## src/rtl/ksa32_share_ctrl.sv

```systemverilog
// Round-robin sequencer sharing one combinational 32-bit adder among N requesters.
// Subtraction runs as two adder passes: A + ~B, then + 1.
module ksa32_share_ctrl #(
  parameter int unsigned N   = 4,
  parameter int unsigned IDW = 2
) (
  input  logic              CLK,
  input  logic              RST,
  input  logic [N-1:0]      REQ_VALID,
  output logic [N-1:0]      REQ_READY,
  input  logic [32*N-1:0]   REQ_A,
  input  logic [32*N-1:0]   REQ_B,
  input  logic [N-1:0]      REQ_SUB,
  output logic              RSP_VALID,
  input  logic              RSP_READY,
  output logic [IDW-1:0]    RSP_ID,
  output logic [31:0]       RSP_SUM,
  output logic              RSP_COUT,
  output logic              RSP_OVF,
  output logic [31:0]       ADD_A,
  output logic [31:0]       ADD_B,
  input  logic [31:0]       ADD_SUM,
  input  logic              ADD_COUT,
  input  logic              ADD_OVF
);

  localparam int unsigned W = 32;

  typedef enum logic [1:0] {IDLE, PASS1, PASS2, RESP} state_t;

  state_t         state;
  logic [IDW-1:0] ptr;
  logic [IDW-1:0] id_reg;
  logic           sub_reg;
  logic           c1_reg;
  logic           a_msb;
  logic           b_msb;

  logic           grant_valid;
  logic [IDW-1:0] grant_idx;
  logic [W-1:0]   sel_a;
  logic [W-1:0]   sel_b;
  logic           sel_sub;

  function automatic int unsigned rr_idx(input logic [IDW-1:0] p, input int unsigned k);
    return (32'(p) + k) % N;
  endfunction

  // First valid requester at or after ptr, wrapping modulo N.
  always_comb begin
    grant_valid = 1'b0;
    grant_idx   = '0;
    sel_a       = '0;
    sel_b       = '0;
    sel_sub     = 1'b0;
    for (int unsigned k = 0; k < N; k++) begin
      if (!grant_valid && REQ_VALID[rr_idx(ptr, k)]) begin
        grant_valid = 1'b1;
        grant_idx   = IDW'(rr_idx(ptr, k));
        sel_a       = REQ_A[rr_idx(ptr, k)*W +: W];
        sel_b       = REQ_B[rr_idx(ptr, k)*W +: W];
        sel_sub     = REQ_SUB[rr_idx(ptr, k)];
      end
    end
  end

  always_comb begin
    REQ_READY = '0;
    if (state == IDLE && grant_valid && !RST) begin
      REQ_READY = N'(1) << grant_idx;
    end
  end

  // Sequencer; adder operands are registered so they are valid throughout each pass.
  always_ff @(posedge CLK) begin
    if (RST) begin
      state     <= IDLE;
      ptr       <= '0;
      id_reg    <= '0;
      sub_reg   <= 1'b0;
      c1_reg    <= 1'b0;
      a_msb     <= 1'b0;
      b_msb     <= 1'b0;
      RSP_VALID <= 1'b0;
      RSP_ID    <= '0;
      RSP_SUM   <= '0;
      RSP_COUT  <= 1'b0;
      RSP_OVF   <= 1'b0;
      ADD_A     <= '0;
      ADD_B     <= '0;
    end else begin
      case (state)
        IDLE: begin
          if (grant_valid) begin
            id_reg  <= grant_idx;
            sub_reg <= sel_sub;
            a_msb   <= sel_a[W-1];
            b_msb   <= sel_b[W-1];
            ptr     <= (grant_idx == IDW'(N - 1)) ? '0 : grant_idx + IDW'(1);
            ADD_A   <= sel_a;
            ADD_B   <= sel_sub ? ~sel_b : sel_b;
            state   <= PASS1;
          end
        end
        PASS1: begin
          c1_reg <= ADD_COUT;
          if (sub_reg) begin
            ADD_A <= ADD_SUM;
            ADD_B <= W'(1);
            state <= PASS2;
          end else begin
            RSP_SUM   <= ADD_SUM;
            RSP_COUT  <= ADD_COUT;
            RSP_OVF   <= ADD_OVF;
            RSP_ID    <= id_reg;
            RSP_VALID <= 1'b1;
            ADD_A     <= '0;
            ADD_B     <= '0;
            state     <= RESP;
          end
        end
        PASS2: begin
          // Signed overflow of A - B uses the original operand signs, not the adder flag.
          RSP_SUM   <= ADD_SUM;
          RSP_COUT  <= c1_reg | ADD_COUT;
          RSP_OVF   <= (a_msb ^ b_msb) & (ADD_SUM[W-1] ^ a_msb);
          RSP_ID    <= id_reg;
          RSP_VALID <= 1'b1;
          ADD_A     <= '0;
          ADD_B     <= '0;
          state     <= RESP;
        end
        RESP: begin
          if (RSP_READY) begin
            RSP_VALID <= 1'b0;
            state     <= IDLE;
          end
        end
        default: state <= IDLE;
      endcase
    end
  end

endmodule

```

## config.mk

```make
export PLATFORM = ihp-sg13g2
export DESIGN_NAME = ksa32_share_ctrl
export DESIGN_NICKNAME = d
export VERILOG_FILES = /design/src/rtl/ksa32_share_ctrl.sv
export SDC_FILE = /design/constraint.sdc
export NUM_CORES = 1
export LEC_CHECK = 0
export CORE_ASPECT_RATIO = 0.8
export CORE_MARGIN = 20
export CORE_UTILIZATION = 55
export DETAILED_ROUTE_END_ITERATION = 10
export DONT_BUFFER_PORTS = 1
export GPL_TIMING_DRIVEN = 0
export MAX_ROUTING_LAYER = Metal4
export PLACE_DENSITY = 0.84
export SKIP_LAST_GASP = 1
export SYNTH_ARGS = -nofsm -noshare
export SYNTH_HDL_FRONTEND = slang
export SYNTH_SLANG_ARGS = --single-unit
```

## constraint.sdc

```tcl
create_clock -name CLK -period 1.23 [get_ports CLK]
set_clock_uncertainty 0.1 [all_clocks]
set_input_delay 0 -clock CLK [delete_from_list [all_inputs] [get_ports CLK]]
set_output_delay 0 -clock CLK [all_outputs]
set_load 0.02 [all_outputs]
```

; Yosys cells after proc, flatten, opt, wreduce, memory -nomap -nowiden
; Cells that the tools add are included.
[classes]
addsub = 4
order_cmp = 4
eq_ne = 7
shift = 9
mux = 60
n_bitwise = 5
reduce_logical = 18
[op_table]
columns = op, n
row1 = indexed part select 128 x 8 -> 32 bit, 8
row2 = 2-to-1 mux 32 bit, 13
row3 = case mux 32 bit (3 select lines), 2
row4 = case mux 32 bit (2 select lines), 1
row5 = NOT 32 bit, 1
row6 = 2-to-1 mux 1 bit, 22
row7 = binary-select mux 1 bit (select 2 bit), 8
row8 = 2-to-1 mux 2 bit, 8
row9 = "< comparator 2 x 3 -> 1 bit, second input constant", 4
row10 = case mux 2 bit (4 select lines), 1
row11 = AND reduction 2 bit, 4
row12 = "== test 2 bit, second input constant", 3
row13 = "inequality test 2 bit, second input constant", 3
row14 = nonzero test 3 bit, 2
row15 = logical AND 1 bit, 5
row16 = "adder 2 x 1 -> 2 bit, second input constant", 2
row17 = "adder 2 bit, second input constant", 2
row18 = logical NOT 1 bit, 4
row19 = 2-to-1 mux 4 bit, 1
row20 = case mux 1 bit (2 select lines), 2
row21 = case mux 2 bit (2 select lines), 1
row22 = "<< shifter 1 x 2 -> 4 bit, first input constant", 1
row23 = case mux 1 bit (3 select lines), 1
row24 = AND reduction 3 bit, 1
row25 = other kinds (6), 7
[totals]
ff_bits = 111
out_inout_bits = 105

; Longest topological paths before layout
; Gate-level depths: netlist of the first run.
[depth]
word_depth = 16
depth_mapped = 11
mapped_depth_nobuf = 6

; Worst setup path before layout of the first run
; OpenSTA, ideal clock, no wires.
[synth_path]
path_type = register to register
from = reg ptr[0]
to = reg ADD_B[10]
setup_ps = 126
t_arrival_ps = 1135
required_time_ps = 1004
slack_ps = -132
path_stages_with_launch = 11
path_buffers = 4
synth_period_minus_slack_ps = 1362
cell_sequence = dfrbpq_1 -> buf_8 -> nand2b_1 -> a21o_1 -> buf_4 -> a22oi_1 -> nor4_2 -> buf_8 -> buf_16 -> xnor2_1 -> o21ai_1
[synth_between]
elab_chain_len = 16
word_cells_on_any_way = 47
[synth_lines]
columns = item, line
row1 = "start, declared", 32  ; logic [IDW-1:0] ptr;
row2 = "start signal, assigned", 99  ; ptr <= (grant_idx == IDW'(N - 1)) ? '0 : grant_idx + IDW'(1);
row3 = "parallel branches: the longest is 16 deep, another holds adder 2 x 1 -> 2 bit", --
row4 = "end signal, assigned", 101  ; ADD_B <= sel_sub ? ~sel_b : sel_b;
row5 = "end, declared", 21  ; output logic [31:0] ADD_B,
; Several ways; the timed one is not identified. The select of a mux whose other input is x is not followed.
; A chain may end at the register's enable or synchronous reset.

; Final worst setup path of the first run
[layout_path]
from = reg ptr[0]
to = reg ADD_B[16]
; The elaborated chain is that of the path after synthesis.

==> flow_summary.yaml, run 1 <==
sta:
  max_slew.worst_pin.slew_ps: 644
  rsz0062_at_grt: "yes"
  drv_fanout: 1
  fin_hold_ws_ps: 20.2
  setup_viol: 111
  slew_viol_final: 0
  max_slew_margin_pct: 74.3
  min_period_ps: 2200
  hold_viol: 0
  setup_slack_ps: -971
  min_period_over_period_pct: 179
  fmax_mhz: 454
setup_path:
  cpLargestDelayFamily: "compound AO/OA/AOI/OAI gates"
  crit_type: "register to register"
  path_cells: "buf_8, buf_16, buf_8, buf_16, inv_16, buf_8, buf_16, buf_8, buf_16, a21oi_2, a221oi_1, nor4_2, xnor2_1, o21ai_1"
  crit_path_start_kind: "register"
  cpMaxStageDelayCell: "a221oi_1"
  worstPathRequired_ps: 1310
  slowest_delay_ps: 450
  cp-end-kind: "register"
  crit_fanout: 8
  critical_path_buf_inv_count: 9
  worst_ep_arrival_time_ps: 2280
floorplanning:
  taps: 0
  core_area_mm2: 0.0325
  rows: 42
  die_w_um: 245
  fp.dieH_um: 204
  die-area_mm2: 0.0498
  start_util_pct: 56.8
  io_pins: 406
synthesis:
  synthTopCellsByCount: "nand2_1, a21oi_1, a22oi_1"
  yosysWarningCount: 1
  synth_largest_area_cell: "dfrbpq_1"
  avgSynthCellArea_um2: 13.1
  seq_area_frac_synth_pct: 29.5
  synth.area.top_cells: "dfrbpq_1, nand2_1, a21oi_1"
  yosys.cell_types.count: 34
  ys_seq_elements: 111
  synthFlopType: "dfrbpq_1"
  syn_area_mm2: 0.0184
  synth_top_area_share_pct: 29.5
  synthCells: 1402
  synth.most_common_cell: "nand2_1"
status:
  violations: "DRC, fanout limit, setup timing"
  status: "finished, violations left"
clock_network:
  cts_buffer_depth: 2
  htree_num_levels: 4
  numClockSinks: 111
  cts_buffers: 17
  clk_pin_slew_ps: 40
  cts_tree: "built"
  clock_latency_ps: 330
  cts-root-buf: "buf_8"
power_and_ir_drop:
  ir_worst_vdd_uv: 14900
  powerDensity_mw_per_mm2: 541
  p_leak_nw: 568
route:
  wl_metal4_mm: 28.6
  wl_mm: 112
  vias: 18217
  drtIter0Drc: 4576
  viasPerCell: 8.95
  firstDrtPassIters: 11
  routedWlPerCell_um: 54.9
  drtAntennaViolNets: 0
  wl_metal3_mm: 44.2
  drcViolationCount: 13
  metal2Wirelength_mm: 38.9
placement:
  place_inst: 1650
  placed_area_mm2: 0.0204
  io_buffers: 0
  dpl_worst_slack_ps: -1180
  hpwl_mm: 57.6
  place.gp.congestion: 0.767
global_routing:
  track_usage_pct: 33.2
  grt_pass1_wl_mm: 133
  grt_overflow: 0
  grt_max_degree: 17
  grt_antenna_before_repair: 3
  grt_pass1_vias: 15370
worst_hold_path:
  worstHoldPathType: "input pin to register"
finish:
  finalInstanceArea_mm2: 0.0299
  finalNonFillerCells: 2036
  top_regs: "ADD_A: 32 flops, ADD_B: 32 flops, RSP_SUM: 32 flops"
  drive_gt1_share_pct: 20.4
  fillers: 719
  seq_area_mm2: 0.00545
  multi_input_area_mm2: 0.0118
  area_growth_pct: 62.2
  fin_nets: 2321
run:
  drv_cap: 0
==> layer usage <==
| metal | GRT usage, % | part of all wire, % |
|---|---|---|
| Metal2 | 53.0 | 35 |
| Metal3 | 35.3 | 40 |
| Metal4 | 10.8 | 26 |
| Metal5 | - | 0 |
==> logic make-up (layout without fill, tap and decap cells) <==
| logic type | after synthesis | in the layout | share of synthesized area (%) |
|---|---|---|---|
| xor+xnor | 33 | 33 | 2.60 |
| compound gates | 513 | 513 | 29.4 |
| other cells | 1 | 114 | 0.0394 |
| mux | 35 | 35 | 3.45 |
| flops | 111 | 111 | 29.5 |
| buf+inv | 174 | 695 | 10.4 |
| simple gates | 535 | 535 | 24.5 |
==> cells in the final DEF, fill, tap and decap left out, types with 11 or more instances in the layout <==
cell type      netlist  routed
a21o_1              21      21
a21oi_1            194     153
a21oi_2              1      42
a221oi_1            82      82
a22oi_1            136     136
and2_1              90      90
and4_1              17      17
buf_1               45     111
buf_16               3      59
buf_2               79      90
buf_4               23      49
buf_8               15      85
dfrbpq_1           111     107
dlygate4sd3_1        0     291
mux2_1              35      35
nand2_1            298     268
nand2_2              1      31
nand2b_1            23      21
nand4_1             14      14
nor2_1              17      11
nor4_2               3      32
o21ai_1             79      79
or2_1               16      16
tiehi                1     111
xnor2_1             33      33
==> worst paths after layout <==
check | from | end | slack [ps] | cells after the start
setup reg to reg | ptr[0]$_SDFFE_PP0P_ | ADD_B[16]$_SDFFE_PP0P_ | -970 | 14
hold reg to reg | id_reg[0]$_SDFFE_PP0P_ | RSP_ID[0]$_SDFFE_PP0P_ | 200 | 2
setup / recovery | ptr[0]$_SDFFE_PP0P_ | ADD_B[16]$_SDFFE_PP0P_ | -970 | 14
hold / removal | REQ_B[80] | ADD_B[16]$_SDFFE_PP0P_ | 20 | 5
==> cell type report <==
cell class	count	area share [%]
timing repair buffer	494	27.7
inverter	9	0.279
tie	111	2.70
buffer	160	8.86
multi-input combinational	1116	39.4
clock buffer	31	2.85
antenna	3	0.0546
sequential	111	18.2
clock inverter	1	0.0182
==> worst reg2reg max path, stage by stage, from the launching register on <==
cell	delay, ps
dfrbpq_2	200
buf_8	90
buf_16	80
buf_8	90
buf_16	90
inv_16	40
buf_8	70
buf_16	80
buf_8	90
buf_16	80
a21oi_2	140
a221oi_1	450
nor4_2	210
xnor2_1	150
o21ai_1	110
==> power by group <==
group	switching, mW	internal, mW
registers	0.546	5.46
clock network	1.39	2.09
logic	3.46	3.23
==> stage by stage <==
step | util [%] | total power, mW | TNS, ps
floorplan | - | 8.38 | -4900
global placement | 59.8 | 9.15 | -22010
detailed placement | 62.9 | 9.46 | -80120
CTS | 88.3 | 14.4 | -28200
global route | 92.1 | 16.2 | -50380
finish | 92.1 | 16.2 | -50800
==> repair_timing <==
action | in CTS | in global routing
resized for setup | 333 | 155
endpoints found under the setup margin | 111 | 111
setup buffers | 41 | 26
hold buffers | 291 | 0
endpoints found under the hold margin | 106 | 0
pin swaps | 86 | 102
No activity file was read; power rests on OpenSTA's default activity.
==> inputs of run 2 (changes only) <==
PLACE_DENSITY = 0.81   (was 0.84)
clock period = 2.75 ns   (was 1.23 ns; I/O delays follow)
==> run 2 against run 1 <==
Effect of this change: the flow finishes with violations (fanout limit, setup timing); register-to-register slack improved by 900 ps; flip-flop and latch count stayed put; first-iteration DRC count fell by 40%; combinational power decreased by 67%; sequential share of layout area rose by 2.5 points; sequential power is 56% lower; hold slack worse by 7.8 ps; non-clock buffer count down 27; die area stayed put; final cell count shrank 2.1%; core utilization is 11 points lower; largest power group is now registers.
==> flow_summary.yaml, run 2 (synthesis gave the netlist of run 1 again) <==
power_and_ir_drop:
  powerDensity_mw_per_mm2: 240
  p_sw_share_pct: 30.7
  p_leak_nw: 642
  pwr-share-clk_pct: 22.4
  net-switching-power_mw: 1.94
  power_frac_comb_pct: 35.4
  ir_worst_vdd_uv: 6640
  intPower_mw: 4.37
  seq_power_share_pct: 42.2
finish:
  fin_nets: 2294
  layout_commonest_cell: "dlygate4sd3_1"
  fillers: 1224
  utilization_pct: 81.0
  drive_gt1_share_pct: 8.08
  top_regs: "ADD_A: 32 flops, ADD_B: 32 flops, RSP_SUM: 32 flops"
  finalNonFillerCells: 1993
  layout_common_cells: "dlygate4sd3_1, nand2_1, a21oi_1, buf_1, a22oi_1"
  area_growth_pct: 42.7
route:
  vias: 15768
  drtIter0Drc: 2741
  firstDrtPassIters: 9
  wl_metal4_mm: 17.7
  metal2Wirelength_mm: 32.3
  viasPerCell: 7.91
  drtAntennaViolNets: 0
  drcViolationCount: 0
  wl_mm: 87.3
  wl_metal3_mm: 37.3
  routedWlPerCell_um: 43.8
placement:
  place_inst: 1650
  place.gp.congestion: 0.800
  io_buffers: 0
  hpwl_mm: 57.6
  dpl_worst_slack_ps: 264
setup_path:
  crit_fanout: 8
  reg2reg_slack_ps: -70
  worstPathRequired_ps: 2820
  crit_type: "register to register"
  cp-end-kind: "register"
  worst_ep_arrival_time_ps: 2890
  worstReg2RegEnd: "ADD_B[23]$_SDFFE_PP0P_"
  timing.rr.start: "ptr[0]$_SDFFE_PP0P_"
  crit_path_start_kind: "register"
  r2r_cells: 15
sta:
  setup_viol: 2
  setup_slack_ps: -68.7
  max_slew_margin_pct: 86.2
  fin_setup_tns_ps: -106
  rsz0062_at_grt: "yes"
  min_period_over_period_pct: 102
  hold_viol: 0
  slew_viol_final: 0
  min_period_ps: 2820
  fmax_mhz: 355
  drv_fanout: 1
  max_slew.worst_pin.slew_ps: 347
status:
  violations: "fanout limit, setup timing"
  status: "finished, violations left"
worst_hold_path:
  hold-path-endpoint: "ADD_B[0]$_SDFFE_PP0P_"
  worstHoldStart: "REQ_B[32]"
  worstHoldPathType: "input pin to register"
  worstHoldPathCells: 5
run:
  drv_cap: 0
floorplanning:
  io_pins: 406
  taps: 0
  die-area_mm2: 0.0498
  start_util_pct: 56.8
  rows: 42
  fp.dieH_um: 204
  core_area_mm2: 0.0325
  die_w_um: 245
global_routing:
  grt_overflow: 0
  grt_max_degree: 17
  track_usage_pct: 30.7
  grt_pass1_vias: 14736
  grt_pass1_wl_mm: 122
  grt_antenna_before_repair: 1
clock_network:
  cts_setup_buffers: 0
  clk_pin_slew_ps: 30
  cts-root-buf: "buf_8"
  cts_tree: "built"
  cts_buffers: 17
  htree_num_levels: 4
  clock_latency_ps: 300
  cts_buffer_depth: 2
  numClockSinks: 111
run 2: layer usage:
layer	track usage (%)	share of wire, %	vias up
Metal4	9.13	20	0
Metal1	-	-	6247
Metal5	-	0	-
Metal3	34.0	43	2356
Metal2	48.0	37	7165
run 2: repair_timing:
item                                    in CTS  in global routing
endpoints found under the setup margin       0                 43
hold buffers                               324                  0
gates resized for setup                      0                 12
endpoints found under the hold margin      105                  0
run 2: metrics by stage:
| stage | instance area [µm²] | hold slack [ps] | total power [mW] |
|---|---|---|---|
| global route | 26300 | 19.1 | 6.42 |
| CTS | 26300 | 0.0741 | 6.05 |
| floorplan | 19200 | 5.76 | 3.72 |
| finish | 26300 | 12.4 | 6.30 |
| detailed placement | 20200 | 13.5 | 4.20 |
| global placement | 19200 | 12.5 | 4.06 |
run 2: cell type report:
| class | instances | area [µm²] | area share (%) |
|---|---|---|---|
| clock inverter | 1 | 5.44 | 0.0207 |
| antenna | 1 | 5.44 | 0.0207 |
| buffer | 165 | 1870 | 7.10 |
| inverter | 9 | 54.4 | 0.207 |
| multi-input combinational | 1116 | 11100 | 42.1 |
| clock buffer | 17 | 749 | 2.85 |
| sequential | 111 | 5440 | 20.7 |
| tie | 111 | 806 | 3.06 |
| timing repair buffer | 462 | 6310 | 24.0 |
run 2: worst max path at each step:
stage,from,to,slack (ps),depth (start not counted)
final,ptr[0]$_SDFFE_PP0P_,ADD_B[23]$_SDFFE_PP0P_,-70,15
after global routing,ptr[0]$_SDFFE_PP0P_,ADD_B[23]$_SDFFE_PP0P_,-60,15
after CTS,ptr[0]$_SDFFE_PP0P_,ADD_A[28]$_SDFFE_PP0P_,10,13
after detailed placement,ptr[0]$_SDFFE_PP0P_,ADD_A[29]$_SDFFE_PP0P_,260,14
after global placement,ptr[0]$_SDFFE_PP0P_,ADD_B[0]$_SDFFE_PP0P_,1080,10
after floorplan,ptr[0]$_SDFFE_PP0P_,ADD_B[10]$_SDFFE_PP0P_,1390,10
run 2: worst max-delay path, cell delays in order (launching register included):
cell,delay (ps)
dfrbpq_1,230
buf_8,100
buf_2,130
buf_8,100
buf_2,140
inv_4,70
buf_4,90
buf_2,140
buf_1,140
nand2_1,80
a22oi_1,110
dlygate4sd3_1,450
nor4_1,190
dlygate4sd3_1,450
xnor2_1,80
o21ai_1,100
run 2: power groups by stage:
stage | Sequential, mW | Clock [mW] | Combinational (mW)
after floorplan | 2.61 | 0 | 1.11
after global placement | 2.67 | 0 | 1.39
after detailed placement | 2.68 | 0 | 1.53
after CTS | 2.65 | 1.40 | 2.00
after global routing | 2.67 | 1.45 | 2.30
final | 2.66 | 1.41 | 2.23
==> inputs of run 3 (changes only) <==
ABC_AREA = 1   (was unset)
PLACE_DENSITY = 0.82   (was 0.81)
==> run 3 against run 2 <==
Effect of this change: flip-flop and latch count did not move; core utilization rose by 0.091 points; total power rose by 100%; the flow finishes with violations (fanout limit); synthesized area fell by 3.2%; worst setup slack improved by 120 ps; hold slack improved by 7.8 ps; die area fell by 2.6%; largest power group is now combinational cells.
==> flow_summary.yaml, run 3 <==
clock_network:
  cts_tree: "built"
  clock_latency_ps: 300
  numClockSinks: 111
  clk_pin_slew_ps: 30
  cts-root-buf: "buf_8"
  htree_num_levels: 4
  cts_buffer_depth: 2
  cts_buffers: 17
synthesis:
  avgSynthCellArea_um2: 11.5
  synth-xor-area-share_pct: 2.60
  yosysWarningCount: 1
  synth.area.top_cells: "dfrbpq_1, o21ai_1, nand2_1"
  synthFlopType: "dfrbpq_1"
  synth.most_common_cell: "o21ai_1"
  synth_compound_area_share_pct: 32.4
  synth_comb_area_leader: "compound AO/OA/AOI/OAI gates"
  synth_top_area_share_pct: 30.5
  yosys.cell_types.count: 29
  synth-simple-area-share_pct: 20.7
  synthTopCellsByCount: "o21ai_1, nand2_1, inv_1"
  synth_largest_area_cell: "dfrbpq_1"
  ys_seq_elements: 111
  synth.area.mux_share_pct: 0
  syn_area_mm2: 0.0178
  seq_area_frac_synth_pct: 30.5
  synthCells: 1547
finish:
  drive_gt1_share_pct: 5.13
  fin_nets: 2406
  area_growth_pct: 41.7
  finalInstanceArea_mm2: 0.0253
  layout_common_cells: "o21ai_1, nand2_1, dlygate4sd3_1, buf_1, inv_1"
  diodes: 0
  fillers: 1178
  top_regs: "ADD_A: 32 flops, ADD_B: 32 flops, RSP_SUM: 32 flops"
  layout_commonest_cell: "o21ai_1"
sta:
  setup_viol: 0
  setup_slack_ps: 48.9
  fmax_mhz: 370
  hold_viol: 0
  min_period_ps: 2700
  max_slew.worst_pin.slew_ps: 314
  slew_viol_final: 0
  rsz0062_at_grt: "yes"
  max_slew_margin_pct: 87.5
  min_period_over_period_pct: 98.2
  drv_fanout: 1
global_routing:
  track_usage_pct: 30.0
  grt_max_degree: 17
  grt_antenna_before_repair: 0
  grt_pass1_wl_mm: 115
  grt_pass1_vias: 14017
  grt_overflow: 0
setup_path:
  cp-end-kind: "register"
  path_cells: "buf_8, buf_8, buf_2, xnor2_1, nand2_2, nand2_2, nor2b_2, nand3_1, nand2_2, buf_8, buf_2, buf_8, buf_1, a22oi_1, a21o_1, a21oi_1, dlygate4sd3_1"
  slowest_delay_ps: 410
  crit_fanout: 8
  crit_top_cell: "buf_8"
  cpMaxStageDelayCell: "dlygate4sd3_1"
  worst_ep_arrival_time_ps: 2790
  crit_path_start_kind: "register"
  crit_type: "register to register"
  worstPathRequired_ps: 2840
run:
  drv_cap: 0
placement:
  hpwl_mm: 55.2
  io_buffers: 0
  dpl_worst_slack_ps: 315
  placed_area_mm2: 0.0196
  place.gp.congestion: 0.785
route:
  wl_metal4_mm: 15.9
  wl_metal3_mm: 34.8
  metal2Wirelength_mm: 31.8
  drtAntennaViolNets: 0
  vias: 15404
  wl_mm: 82.5
  viasPerCell: 7.32
  firstDrtPassIters: 7
  routedWlPerCell_um: 39.2
  drtIter0Drc: 2282
  drcViolationCount: 0
power_and_ir_drop:
  ir_worst_vdd_uv: 20000
  powerDensity_mw_per_mm2: 510
  p_leak_nw: 616
floorplanning:
  io_pins: 406
  rows: 41
  start_util_pct: 57.2
  die_w_um: 241
  core_area_mm2: 0.0312
  taps: 0
  die-area_mm2: 0.0485
  fp.dieH_um: 201
worst_hold_path:
  worstHoldPathType: "input pin to register"
status:
  violations: "fanout limit"
  status: "finished, violations left"
==> run 3: cell types whose count changed in the layout (fill, tap and decap cells not counted), moves of 67 or more <==
cell,before,now
o21ai_1,79,366
a221oi_1,82,0
and2_1,90,2
nand3_1,3,70
a21oi_1,194,116
inv_1,9,186
==> run 3: per-layer routing <==
layer / vias to the layer above / track usage, % / part of all wire, %
Metal1: 6271 / - / -
Metal2: 6982 / 49.9 / 39
Metal3: 2151 / 31.7 / 42
Metal4: 0 / 7.75 / 19
Metal5: - / - / 0
==> run 3: kinds of logic (layout without fill, tap and decap cells) <==
logic type                after synthesis  in the layout
DFF                                   111            111
buffers and inverters                 320            767
and+or+nand+nor                       477            477
AOI/OAI and AO/OA                     606            606
other                                   1            111
xor gates and xnor gates               32             32
==> run 3: final timing paths <==
path,from,depth (start not counted),end,slack (ps)
setup / recovery,ptr[0]$_SDFFE_PP0P_,17,ADD_A[18]$_SDFFE_PP0P_,50
hold / removal,REQ_A[31],6,a_msb$_SDFFE_PP0P_,20
setup reg to reg,ptr[0]$_SDFFE_PP0P_,17,ADD_A[18]$_SDFFE_PP0P_,50
hold reg to reg,id_reg[0]$_SDFFE_PP0P_,2,RSP_ID[0]$_SDFFE_PP0P_,210
==> run 3: worst max-delay path, delay by kind of cell (launching register included) <==
kind	cells	cell delay, ps
buffers and inverters	8	1340
and+or+nand+nor	5	410
AOI/OAI and AO/OA	3	390
DFF	1	190
xor gates and xnor gates	1	140
==> run 3: where the power goes <==
part	internal (mW)	switching (mW)	total, mW
clock	0.874	0.524	1.40
combinational	3.48	4.53	8.02
sequential	2.93	0.566	3.49
total	7.28	5.62	12.9
==> run 3: final cells by class <==
type	count	area [µm²]	share of cell area, %
inverters	187	1040	4.10
clock inverters	1	5.44	0.0215
plain buffers	133	1420	5.63
clock buffers	17	749	2.96
repair buffers	429	5890	23.3
flip-flops and latches	111	5440	21.5
tie cells	111	806	3.19
multi-input cells	1115	9930	39.3
==> run 3: what timing repair did <==
item                                   CTS  global route
gates resized for setup                  0            27
setup endpoints to repair                0            36
endpoints found under the hold margin  102             0
setup buffers                            0             3
hold buffers                           300             0
==> run 3: through the flow <==
stage	instances	TNS (ps)	total power, mW	utilization (%)	hold slack (ps)
after detailed placement	1783	0	9.53	62.7	27.9
final	2104	0	12.9	81.1	20.1
after CTS	2101	0	12.1	80.9	1.38
after floorplan	1657	0	7.51	-	13.2
after global placement	1657	0	8.92	59.8	25.3
after global routing	2104	-27.3	13.3	81.1	11.7
